===== src/rtl/wb_commit_trace.sv =====
// Writeback commit trace: FIFO of retired register writes, commit counter and
// an optional idle watchdog built only when WB_TRACE_WATCHDOG_EN is defined.
module wb_commit_trace #(
    parameter int unsigned DEPTH      = 8,
    parameter int unsigned WDOG_LIMIT = 64
) (
    input  logic                     clk,
    input  logic                     rst,
    input  logic                     WriteEn_MEM_WB,
    input  logic [4:0]               waddr_out_MEM_WB,
    input  logic [31:0]              wdataMux,
    input  logic                     jal_out_MEM_WB,
    output logic                     out_valid,
    input  logic                     out_ready,
    output logic [4:0]               out_addr,
    output logic [31:0]              out_data,
    output logic                     out_jal,
    output logic [$clog2(DEPTH):0]   occupancy,
    output logic [31:0]              commit_cnt,
    output logic                     overflow,
    output logic                     hung
);

    localparam int unsigned AW = $clog2(DEPTH);
    localparam int unsigned EW = 38;

    logic [EW-1:0] mem_q [DEPTH];
    logic [AW-1:0] wptr_q, wptr_d;
    logic [AW-1:0] rptr_q, rptr_d;
    logic [AW:0]   count_q, count_d;
    logic [31:0]   commit_cnt_q, commit_cnt_d;
    logic          overflow_q, overflow_d;

    logic          commit;
    logic          full;
    logic          push;
    logic          pop;
    logic [EW-1:0] head;

    assign commit = WriteEn_MEM_WB && (waddr_out_MEM_WB != 5'd0);
    assign full   = (count_q == (AW+1)'(DEPTH));
    assign pop    = out_valid && out_ready;
    // When full, a simultaneous pop frees the head slot that wptr now aliases.
    assign push   = commit && (!full || pop);

    always_comb begin
        wptr_d       = wptr_q;
        rptr_d       = rptr_q;
        count_d      = count_q;
        commit_cnt_d = commit_cnt_q;
        overflow_d   = overflow_q;
        if (push) begin
            wptr_d = wptr_q + AW'(1);
        end
        if (pop) begin
            rptr_d = rptr_q + AW'(1);
        end
        unique case ({push, pop})
            2'b10:   count_d = count_q + (AW+1)'(1);
            2'b01:   count_d = count_q - (AW+1)'(1);
            default: count_d = count_q;
        endcase
        if (commit) begin
            commit_cnt_d = commit_cnt_q + 32'd1;
        end
        if (commit && !push) begin
            overflow_d = 1'b1;
        end
    end

    always_ff @(posedge clk or posedge rst) begin
        if (rst) begin
            wptr_q       <= '0;
            rptr_q       <= '0;
            count_q      <= '0;
            commit_cnt_q <= '0;
            overflow_q   <= 1'b0;
        end else begin
            wptr_q       <= wptr_d;
            rptr_q       <= rptr_d;
            count_q      <= count_d;
            commit_cnt_q <= commit_cnt_d;
            overflow_q   <= overflow_d;
        end
    end

    // Storage needs no reset: outputs are gated by out_valid.
    always_ff @(posedge clk) begin
        if (push) begin
            mem_q[wptr_q] <= {waddr_out_MEM_WB, wdataMux, jal_out_MEM_WB};
        end
    end

    assign head       = mem_q[rptr_q];
    assign out_valid  = (count_q != '0);
    assign out_addr   = out_valid ? head[37:33] : 5'd0;
    assign out_data   = out_valid ? head[32:1]  : 32'd0;
    assign out_jal    = out_valid ? head[0]     : 1'b0;
    assign occupancy  = count_q;
    assign commit_cnt = commit_cnt_q;
    assign overflow   = overflow_q;

`ifdef WB_TRACE_WATCHDOG_EN
    typedef enum logic [1:0] {StIdle, StRun, StHung} wdog_state_e;

    wdog_state_e state_q, state_d;
    logic [15:0] idle_cnt_q, idle_cnt_d;
    logic        hung_q, hung_d;

    always_comb begin
        state_d    = state_q;
        idle_cnt_d = idle_cnt_q;
        unique case (state_q)
            StIdle: begin
                if (commit) begin
                    state_d    = StRun;
                    idle_cnt_d = '0;
                end
            end
            StRun: begin
                if (commit) begin
                    idle_cnt_d = '0;
                end else if (idle_cnt_q + 16'd1 == 16'(WDOG_LIMIT)) begin
                    state_d    = StHung;
                    idle_cnt_d = '0;
                end else begin
                    idle_cnt_d = idle_cnt_q + 16'd1;
                end
            end
            StHung: begin
                if (commit) begin
                    state_d    = StRun;
                    idle_cnt_d = '0;
                end
            end
            default: begin
                state_d    = StIdle;
                idle_cnt_d = '0;
            end
        endcase
        hung_d = (state_d == StHung);
    end

    always_ff @(posedge clk or posedge rst) begin
        if (rst) begin
            state_q    <= StIdle;
            idle_cnt_q <= '0;
            hung_q     <= 1'b0;
        end else begin
            state_q    <= state_d;
            idle_cnt_q <= idle_cnt_d;
            hung_q     <= hung_d;
        end
    end

    assign hung = hung_q;
`else
    logic unused_wdog_limit;
    assign unused_wdog_limit = ^WDOG_LIMIT;
    assign hung = 1'b0;
`endif

endmodule


===== config.mk =====
export PLATFORM = asap7
export DESIGN_NAME = wb_commit_trace
export DESIGN_NICKNAME = d
export VERILOG_FILES = /design/src/rtl/wb_commit_trace.sv
export SDC_FILE = /design/constraint.sdc
export NUM_CORES = 1
export LEC_CHECK = 0
export ABC_CLOCK_PERIOD_IN_PS = 650
export BUFFER_PORTS_ARGS = -buffer_cell BUFx2_ASAP7_75t_R
export CAP_MARGIN = 20
export CORE_ASPECT_RATIO = 1.5
export CORE_UTILIZATION = 55
export CORNER = WC
export CTS_CLUSTER_DIAMETER = 40
export CTS_CLUSTER_SIZE = 40
export DETAILED_ROUTE_END_ITERATION = 8
export HOLD_SLACK_MARGIN = 12.0
export PLACE_DENSITY = 0.81
export SYNTH_ARGS = -nofsm -noshare
export SYNTH_HDL_FRONTEND = slang
export SYNTH_SLANG_ARGS = --single-unit

===== constraint.sdc =====
# times in ps, capacitances in fF
create_clock -name clk -period 650 [get_ports clk]
set_clock_uncertainty 5 [all_clocks]
set_input_delay 130 -clock clk [delete_from_list [all_inputs] [get_ports clk]]
set_output_delay 130 -clock clk [all_outputs]
set_load 5 [all_outputs]

Word-level counts from Yosys, hierarchy flattened
Memory sizes are Yosys's and may differ from the RTL's.
Cells that the tools add are included.
{"block": "classes", "eq_ne": 3, "muxes": 6, "addsub": 5, "n_reduce_logical": 10}
{"cell": "adder 32 x 1 -> 32 bit (second input constant)", "n": 1}
{"cell": "2-to-1 mux 32 bit", "n": 1}
{"cell": "one-hot mux 4 bit (2 select lines)", "n": 1}
{"cell": "adder 3 x 1 -> 3 bit (second input constant)", "n": 2}
{"cell": "2-to-1 mux 5 bit", "n": 1}
{"cell": "nonzero test 5 bit", "n": 1}
{"cell": "adder 4 x 1 -> 4 bit (second input constant)", "n": 1}
{"cell": "== test 4 bit (second input constant)", "n": 1}
{"cell": "logical AND 1 bit", "n": 4}
{"cell": "nonzero test 4 bit", "n": 1}
{"cell": "subtractor 4 x 1 -> 4 bit (second input constant)", "n": 1}
{"cell": "2-to-1 mux 1 bit", "n": 3}
{"cell": "== test 2 x 1 -> 1 bit (second input constant)", "n": 1}
{"cell": "== test 2 bit (second input constant)", "n": 1}
{"cell": "zero test 1 bit", "n": 2}
{"cell": "nonzero test 2 bit", "n": 1}
{"cell": "logical OR 1 bit", "n": 1}
{"block": "totals", "word_cells": 30, "ramBits": 304, "memories": 1, "reg_bits": 43}
{"name": "mem_q", "depth": 8, "width": 38, "rd": 1, "rd_clocked_by_memory_dff": 0, "wr": 1, "line": "27", "source": "logic [EW-1:0] mem_q [DEPTH];"}

Logic depth before layout (Yosys ltp)
Gate-level depths: netlist of the first run.
{"block": "logic_depth", "word_depth": 6, "depth_mapped": 9}

Worst setup path before layout of the first run
Ideal clock, no wire load.
{"block": "synth_timing", "path_kind": "reg-to-output", "from": "register rptr_q[0]", "to": "output port out_addr[4]", "n_path_buf": 3, "path_stages_with_launch": 8, "slack_ps": 98.4, "t_arrival_ps": 416.6, "cell_sequence": "DFFASRHQNx1 BUFx2 BUFx2 NAND2x1 OA211x2 OR3x1 OA211x2 BUFx2"}
{"block": "synth_between", "elab_chain_cells": 2}
{"element": "from (decl)", "line": "29", "source": "logic [AW-1:0] rptr_q, rptr_d;"}
{"element": "from (signal assigned)", "line": "80", "source": "rptr_q <= rptr_d;"}
{"element": "memory (8 x 38 bit)"}
{"element": "2-to-1 mux 5 bit", "line": "96", "source": "assign out_addr = out_valid ? head[37:33] : 5'd0;"}
{"element": "to (decl)", "line": "15", "source": "output logic [4:0] out_addr,"}
No other way between the ends.

Final worst setup path of the first run
{"block": "layout_timing", "from": "register rptr_q[0]", "to": "output port out_data[7]"}
{"block": "layout_between", "elab_chain_cells": 2}
{"element": "memory (8 x 38 bit)"}
{"element": "2-to-1 mux 32 bit", "line": "97", "source": "assign out_data = out_valid ? head[32:1] : 32'd0;"}
{"element": "to (decl)", "line": "16", "source": "output logic [31:0] out_data,"}
No other way between the ends.

==> run summary, run 1 <==
Number of input and output port buffers inserted: 117. The first detailed-routing pass ran for 4 iterations. Setup repair after global routing could not meet its margin everywhere.

The tools report the combinational fraction of design power as 54.0%. Synthesized area per cell: 0.127 um^2. The logs give 22.8% for the tightest slew margin relative to the limit and 258 um^2 for the final design area excluding fillers.

At the pin with the least slew margin, the transition time is 247 ps. The worst setup path is of the flip-flop to output port kind. Power density normalized to cell area: 11200 nW/um^2. The first global-routing pass estimated 7140 um of wire. The run gives 0 as the post-detailed-route count of antenna-violating nets.

The final reports fail on negative setup slack. The hold violation total from the final report is 0, and the number of sinks on the clock net is 347. OpenSTA, run right after detailed placement, puts the worst setup slack at 58.0 ps. The detailed router placed 15.8k vias in this run. Static timing analysis puts the maximum clock frequency at 1480 MHz. After clock tree synthesis, the clock-pin slew on the worst setup and hold paths is 45 ps. In this run the static leakage power is 2750 nW. The die height works out to 27.5 um.

For this run the aggregate overflow at the end of global routing stands at 0. The final core utilization was 60.0%; the final-layout worst hold slack was 45.2 ps. Subtracting the final worst setup slack from the clock period gives 677 ps. For the final sum of negative setup slack, the log shows -676 ps. The critical-path maximum fanout is 28. The hold buffer count at cts is 0, and the number of global-route vias before repair is 14.7k. Once the floorplan was initialized, standard cells occupied 55.4% of the core. The core region is 430 um^2.

In this run the deepest clock path goes through 3 buffers. The post-route netlist has 27.3% of its cells at a drive strength greater than 1. The floorplan step set the die width to 19.0 um. For the largest net degree at the start of global routing, the log shows 77. TritonCTS built the clock tree. The wire length per cell after detailed routing came out at 2.13 um. The average vias per placed instance was 7.38; the total global routing track utilization was 10.2%. The classification of the worst-slack hold path was input pin to flip-flop.

The tools report the I/O pin count as 119. For the worst path setup slack after routing, the log shows -27.3 ps. In this run, the number of DRC markers left after iteration 0 of detailed routing was 386.

The number of clock buffers added by TritonCTS is 12. In this run the cell area measured after placement is 245 um^2. The slowest stage of the critical path belongs to the cell DFFASRHQNx1. The layout-stage area growth over the synthesis result was 8.30%. For the count of unresolved DRC violations after routing, the log shows 0. The tools report the total wire length as 4550 um.

Leaving out fill and tap cells, the most frequent cell in the layout is DFFHQNx1. The logs give 238 um^2 for the total standard cell area after synthesis and 1.87 mW for the internal portion of total power. Max-cap violations in this run came to 0. The number of warnings printed during yosys synthesis was 1; the synthesized instance count was 1878. Endpoint class of the critical path: an output port. The final critical-path share of the clock period was 104%; the number of rows in the core area was 94. After synthesis the netlist holds a flip-flop and latch count of 347.

The run gives 3300 uV as the maximum VDD drop. STA puts the critical path data arrival time at 542 ps. The switching share of total power was 35.5%; the die area was 522 um^2. The critical path contains buffers and inverters numbering 3 combined. After synthesis, the netlist uses 32 different library cells. The number of pins with negative max-slew slack in the final report is 0. The element type at the critical path start is a flip-flop. The clock insertion delay at the later pin of the skew report was 118 ps; the share of synthesized area occupied by flip-flops and latches was 44.0%.

The largest single stage delay on the critical path is 108 ps. In the layout the commonest cells are DFFHQNx1 (304), AO21x1 (269), NAND2x1 (227). Category of cells accounting for the largest share of critical-path delay: buffers and inverters. The analysis attributes to net switching a power of 1.03 mW. Walking the worst path, the cells encountered are BUFx6f -> BUFx12f -> NAND2x1 -> OA211x2 -> OR3x1 -> OA211x2 -> BUFx6f. The repair_antennas step left the layout with diodes totalling 0. The congestion estimate from routability-driven global placement came to 0.554.

At the end of the flow, the number of nets in the layout was 1988. The tools report the detailed-placement wirelength estimate as 2750 um. The deepest level of the CTS H-tree was 1; the number of standard cells in the final layout excluding fillers was 2135. Setup violations remaining at the end of the flow were counted as 38. Sequential cells burn 37.4% of the power. The tools report the critical path data required time as 515 ps. The clock network is responsible for 8.6% of the overall power. In this run the clock root is driven by a BUFx8. In this run, placement finished with an instance count of 2090.

The design draws 2.90 mW. The flow ran to the end, but the final reports show violations.
-- cells in the mapped netlist (all sizes together) --
cell | count | area [um^2]
AND2 | 3 | 0.262
AND3 | 42 | 3.67
AND4 | 7 | 0.714
AO21 | 269 | 23.5
AO221 | 1 | 0.146
AOI211 | 1 | 0.175
AOI221 | 1 | 0.204
BUF | 179 | 13.6
DFFASRHQN | 43 | 16.3
DFFHQN | 304 | 88.6
FA | 1 | 0.204
INV | 200 | 8.75
NAND2 | 231 | 20.3
NOR2 | 197 | 17.2
NOR3 | 2 | 0.321
OA21 | 117 | 11.9
OA211 | 152 | 17.7
OAI21 | 4 | 0.467
OR2 | 8 | 0.700
OR3 | 51 | 4.46
OR4 | 19 | 2.03
OR5 | 9 | 1.12
TIEHI | 1 | 0.0437
TIELO | 1 | 0.0437
XNOR2 | 35 | 5.74
-- sequential cells by signal, indices dropped and copies added (netlist names) --
name        cells
occupancy       4
mem_q         304
rptr_q          3
overflow        1
commit_cnt     32
wptr_q          3
-- worst register-to-register path, stage by stage, from the launching register on --
cell and delay, ps:
DFFASRHQNx1 98, BUFx2 49, AND3x1 37, AOI221x1 63
BUFx2 147, AND3x1 80, AO21x1 27
-- routing by layer --
metal  global-route usage [%]  wire length (um)  up-vias
M1                          -                 -     6202
M3                       23.2              2410      801
M4                       1.93               432       69
M7                          0                 0        -
M5                       1.72                89        0
M6                          0                 0        0
M2                       22.4              1620     8692
-- cell type report --
type	instances	area [um^2]
Sequential cell	347	105
Tie cell	44	1.92
Fill cell	2116	172
Clock buffer	15	3.88
Inverter	200	8.89
Multi-Input combinational cell	1150	111
Clock inverter	1	0.190
Timing Repair Buffer	190	21.7
Tap cell	188	5.48
-- cell families after synthesis --
family / count (synthesis) / synth area share [%]
DFF: 347 / 44.0
buffers and inverters: 379 / 9.39
AOI/OAI and AO/OA: 545 / 22.7
other: 2 / 0.0367
adders and majority gates: 1 / 0.0856
and+or+nand+nor: 569 / 21.3
xor gates and xnor gates: 35 / 2.41
-- power by group through the flow --
| stage | Clock (mW) | Combinational (mW) | Sequential, mW |
|---|---|---|---|
| global route | 0.265 | 1.63 | 1.10 |
| finish | 0.250 | 1.57 | 1.09 |
| global placement | 0 | 1.36 | 1.10 |
| detailed placement | 0 | 1.37 | 1.11 |
| floorplan | 0 | 1.25 | 1.09 |
| CTS | 0.252 | 1.51 | 1.09 |
-- path summary, 6_finish.rpt --
path / startpoint / to / slack (ps) / cells after the start
setup / recovery: rptr_q[0] / out_data[7] / -27 / 7
hold / removal: wdataMux[12] / mem_q[4][13] / 45 / 2
setup reg to reg: occupancy[0] / mem_q[0][8] / 119 / 6
hold reg to reg: mem_q[0][12] / mem_q[0][12] / 92 / 2
max in group asynchronous: rst / occupancy[2] / 431 / 3
min in group asynchronous: rst / commit_cnt[18] / 60 / 2
-- repair_timing --
action | in CTS | in global routing
gates resized for setup | 152 | 54
cloned | 6 | 6
pin swaps | 1 | 9
setup endpoints to repair | 38 | 38
endpoints found under the hold margin | 0 | 0
setup buffers | 13 | 6
Note: power is estimated with default switching activity, not from simulation.
==> run 2, diff against run 1 <==
Settings changed: CORE_MARGIN from default to 2.
==> run summary, run 2 (synthesis results as in run 1) <==
The number of rows in the core area is 93. The hold buffer count at cts is 0. The initial cell density of the core was 56.2%; the final critical-path share of the clock period was 103%.

The tools report the total global routing track utilization as 9.01%. The final layout net count was 1982. The startpoint identified for the worst register-to-register timing path is occupancy[0]. The core region is 424 um^2.

The worst slack after detailed placement is 41.2 ps. The final total power was 2.89 mW. The type of the worst setup path is flip-flop to output port. The shortest clock period the worst path allows after layout was 669 ps; the cell count after placement was 2094. Once layout is complete, the cells apart from fillers number 2130. The clock transition at the registers of the reported paths is 44 ps, and the CTS buffer count is 12.

The I/O pin count is 119. After detailed routing, the total wire length is 4820 um. The tool flagged a number of max-cap violations equal to 0. The flow ran to the end, but the final reports show violations. The tools report the element type at the critical path start as a flip-flop. Compared with the post-synthesis result, the final layout area differs by 7.89%.

For the final routed database, the setup TNS stands at -478 ps. Measured along the y axis, the die boundary spans 29.5 um. Leaving out fill and tap cells, the most frequent cells in the layout are DFFHQNx1 (304), AO21x1 (269), NAND2x1 (229). Global routing finished with a remaining overflow of 0. TritonCTS built the clock tree. The number of input and output port buffers inserted is 117. The tools report the clock insertion delay at the later pin of the skew report as 124 ps. The run gives 2740 nW as the leakage power summed over all cells. The flip-flop count of the largest register, all copies and words added is 304. The deepest level of the CTS H-tree came out at 1. In the routed design, unresolved DRC markers number 0. Setup repair after global routing could not meet its margin everywhere. Summed over all nets, wire length on M3 after detailed routing comes to 2530 um.

The number of pins with negative max-slew slack in the final report was 0; the slew at the pin closest to its max-slew limit was 204 ps. The number of antenna cells inserted is 0, and the setup slack of the worst register-to-register path is 86 ps. In this run the critical register-to-register path is captured at mem_q[4][22]. The logs give 4 for the length of the first detailed-routing pass in iterations and 15.8k for the via count of the routed design. After detailed routing, the average wire length per cell comes to 2.26 um. Power spread over the standard cell area amounts to 11300 nW/um^2.

The final weighted congestion in routability-driven placement was 0.562. The cell sitting at the root of the clock tree is a BUFx8. Entering global routing, the biggest net connects 55 pins. The critical path arrival is 534 ps.

For the M4 wirelength from detailed routing, the log shows 525 um. The share of final-layout standard cells stronger than drive strength 1 is 27.1%, and the average vias per placed instance is 7.43. Headroom to the max-slew limit came out at 36.2%.

The tools report the worst path setup slack after routing as -19.2 ps. Measured along the x axis, the die boundary spans 21.0 um. The final-layout worst hold slack was 39.4 ps; the post-detailed-route count of antenna-violating nets was 0.

Number of sinks on the clock net: 347. The first global-routing pass estimated 7390 um of wire. For the number of global-route vias before repair, the log shows 14.5k. The library cell used most frequently in the layout, excluding fill and tap cells, is DFFHQNx1. Counting along the longest clock path gives a buffer depth of 3. The critical-path maximum fanout works out to 24. The min-delay analysis places its worst path in the category input pin to async pin. The first routing iteration left 407 violations. The maximum clock frequency is 1490 MHz, and the total of fill cells in the finished design is 2078.

The tools report the maximum VDD drop as 3570 uV. Summed over all nets, the half-perimeter wirelength after detailed placement is 3090 um. Setup violations remaining at the end of the flow were counted as 38. For the worst setup path, the data required time is 515 ps. The tools report the hold violation total from the final report as 0. The checks that failed: negative setup slack.

The tools report the total routed wire length on the M2 layer as 1690 um. The register with the most flip-flops in the final layout is mem_q. The die covers 619 um^2. Measured in cells, the most critical reg-to-reg path has a length of 6.

The endpoint class of the critical path is an output port.
## run 2: metrics by stage
| stage | cell area [um^2] | utilization, % |
|---|---|---|
| after floorplan | 240 | - |
| after global placement | 246 | 57.9 |
| after detailed placement | 246 | 57.9 |
| after CTS | 255 | 60.1 |
| after global routing | 257 | 60.6 |
| final | 257 | 60.6 |
## run 2: metal layers
| layer | GRT usage, % | up-vias | share of wire (%) |
|---|---|---|---|
| M7 | 0 | - | 0 |
| M6 | 0 | 0 | 0 |
| M5 | 1.34 | 0 | 1.7 |
| M4 | 2.50 | 79 | 11 |
| M3 | 19.9 | 836 | 52 |
| M2 | 19.7 | 8719 | 35 |
| M1 | - | 6193 | - |
## run 2: layout make-up
cell class / count / area [um^2] / area share (%)
tie cells: 44 / 1.92 / 0.748
clock buffers: 18 / 4.10 / 1.59
well taps: 186 / 5.42 / 2.11
flip-flops and latches: 347 / 105 / 40.8
inverters: 200 / 9.11 / 3.54
repair buffers: 184 / 20.5 / 7.96
clock inverters: 1 / 0.190 / 0.0737
multi-input cells: 1150 / 111 / 43.2
## run 2: critical path: stages, from the launching register on
cell and delay (ps):
DFFASRHQNx1 98, BUFx6f 47, BUFx16f 40, NAND2x1 21, OA211x2 58, OR3x1 44, OA211x2 55, BUFx6f 32
## run 2: power breakdown
part / leakage [nW] / internal [mW] / total [mW] / switching (mW)
registers: 1060 / 0.915 / 1.09 / 0.172
logic: 1590 / 0.834 / 1.55 / 0.715
clock network: 89.2 / 0.103 / 0.255 / 0.152
## run 2: timing repair
action / 4_1_cts / 5_1_grt
setup endpoints to repair: 38 / 38
resized for setup: 125 / 47
gates cloned: 5 / 6
setup buffers: 6 / 0
pin swaps: 9 / 0
## run 2: how the worst max path moves through the flow
stage | cells after the start | startpoint | slack, ps | to
after CTS | 7 | rptr_q[1] | -19 | out_data[31]
final | 7 | rptr_q[0] | -19 | out_data[25]
after floorplan | 7 | rptr_q[0] | 98 | out_addr[4]
after global routing | 7 | rptr_q[0] | -37 | out_data[25]
after detailed placement | 5 | rptr_q[1] | 41 | out_addr[4]
after global placement | 5 | rptr_q[1] | 47 | out_addr[3]
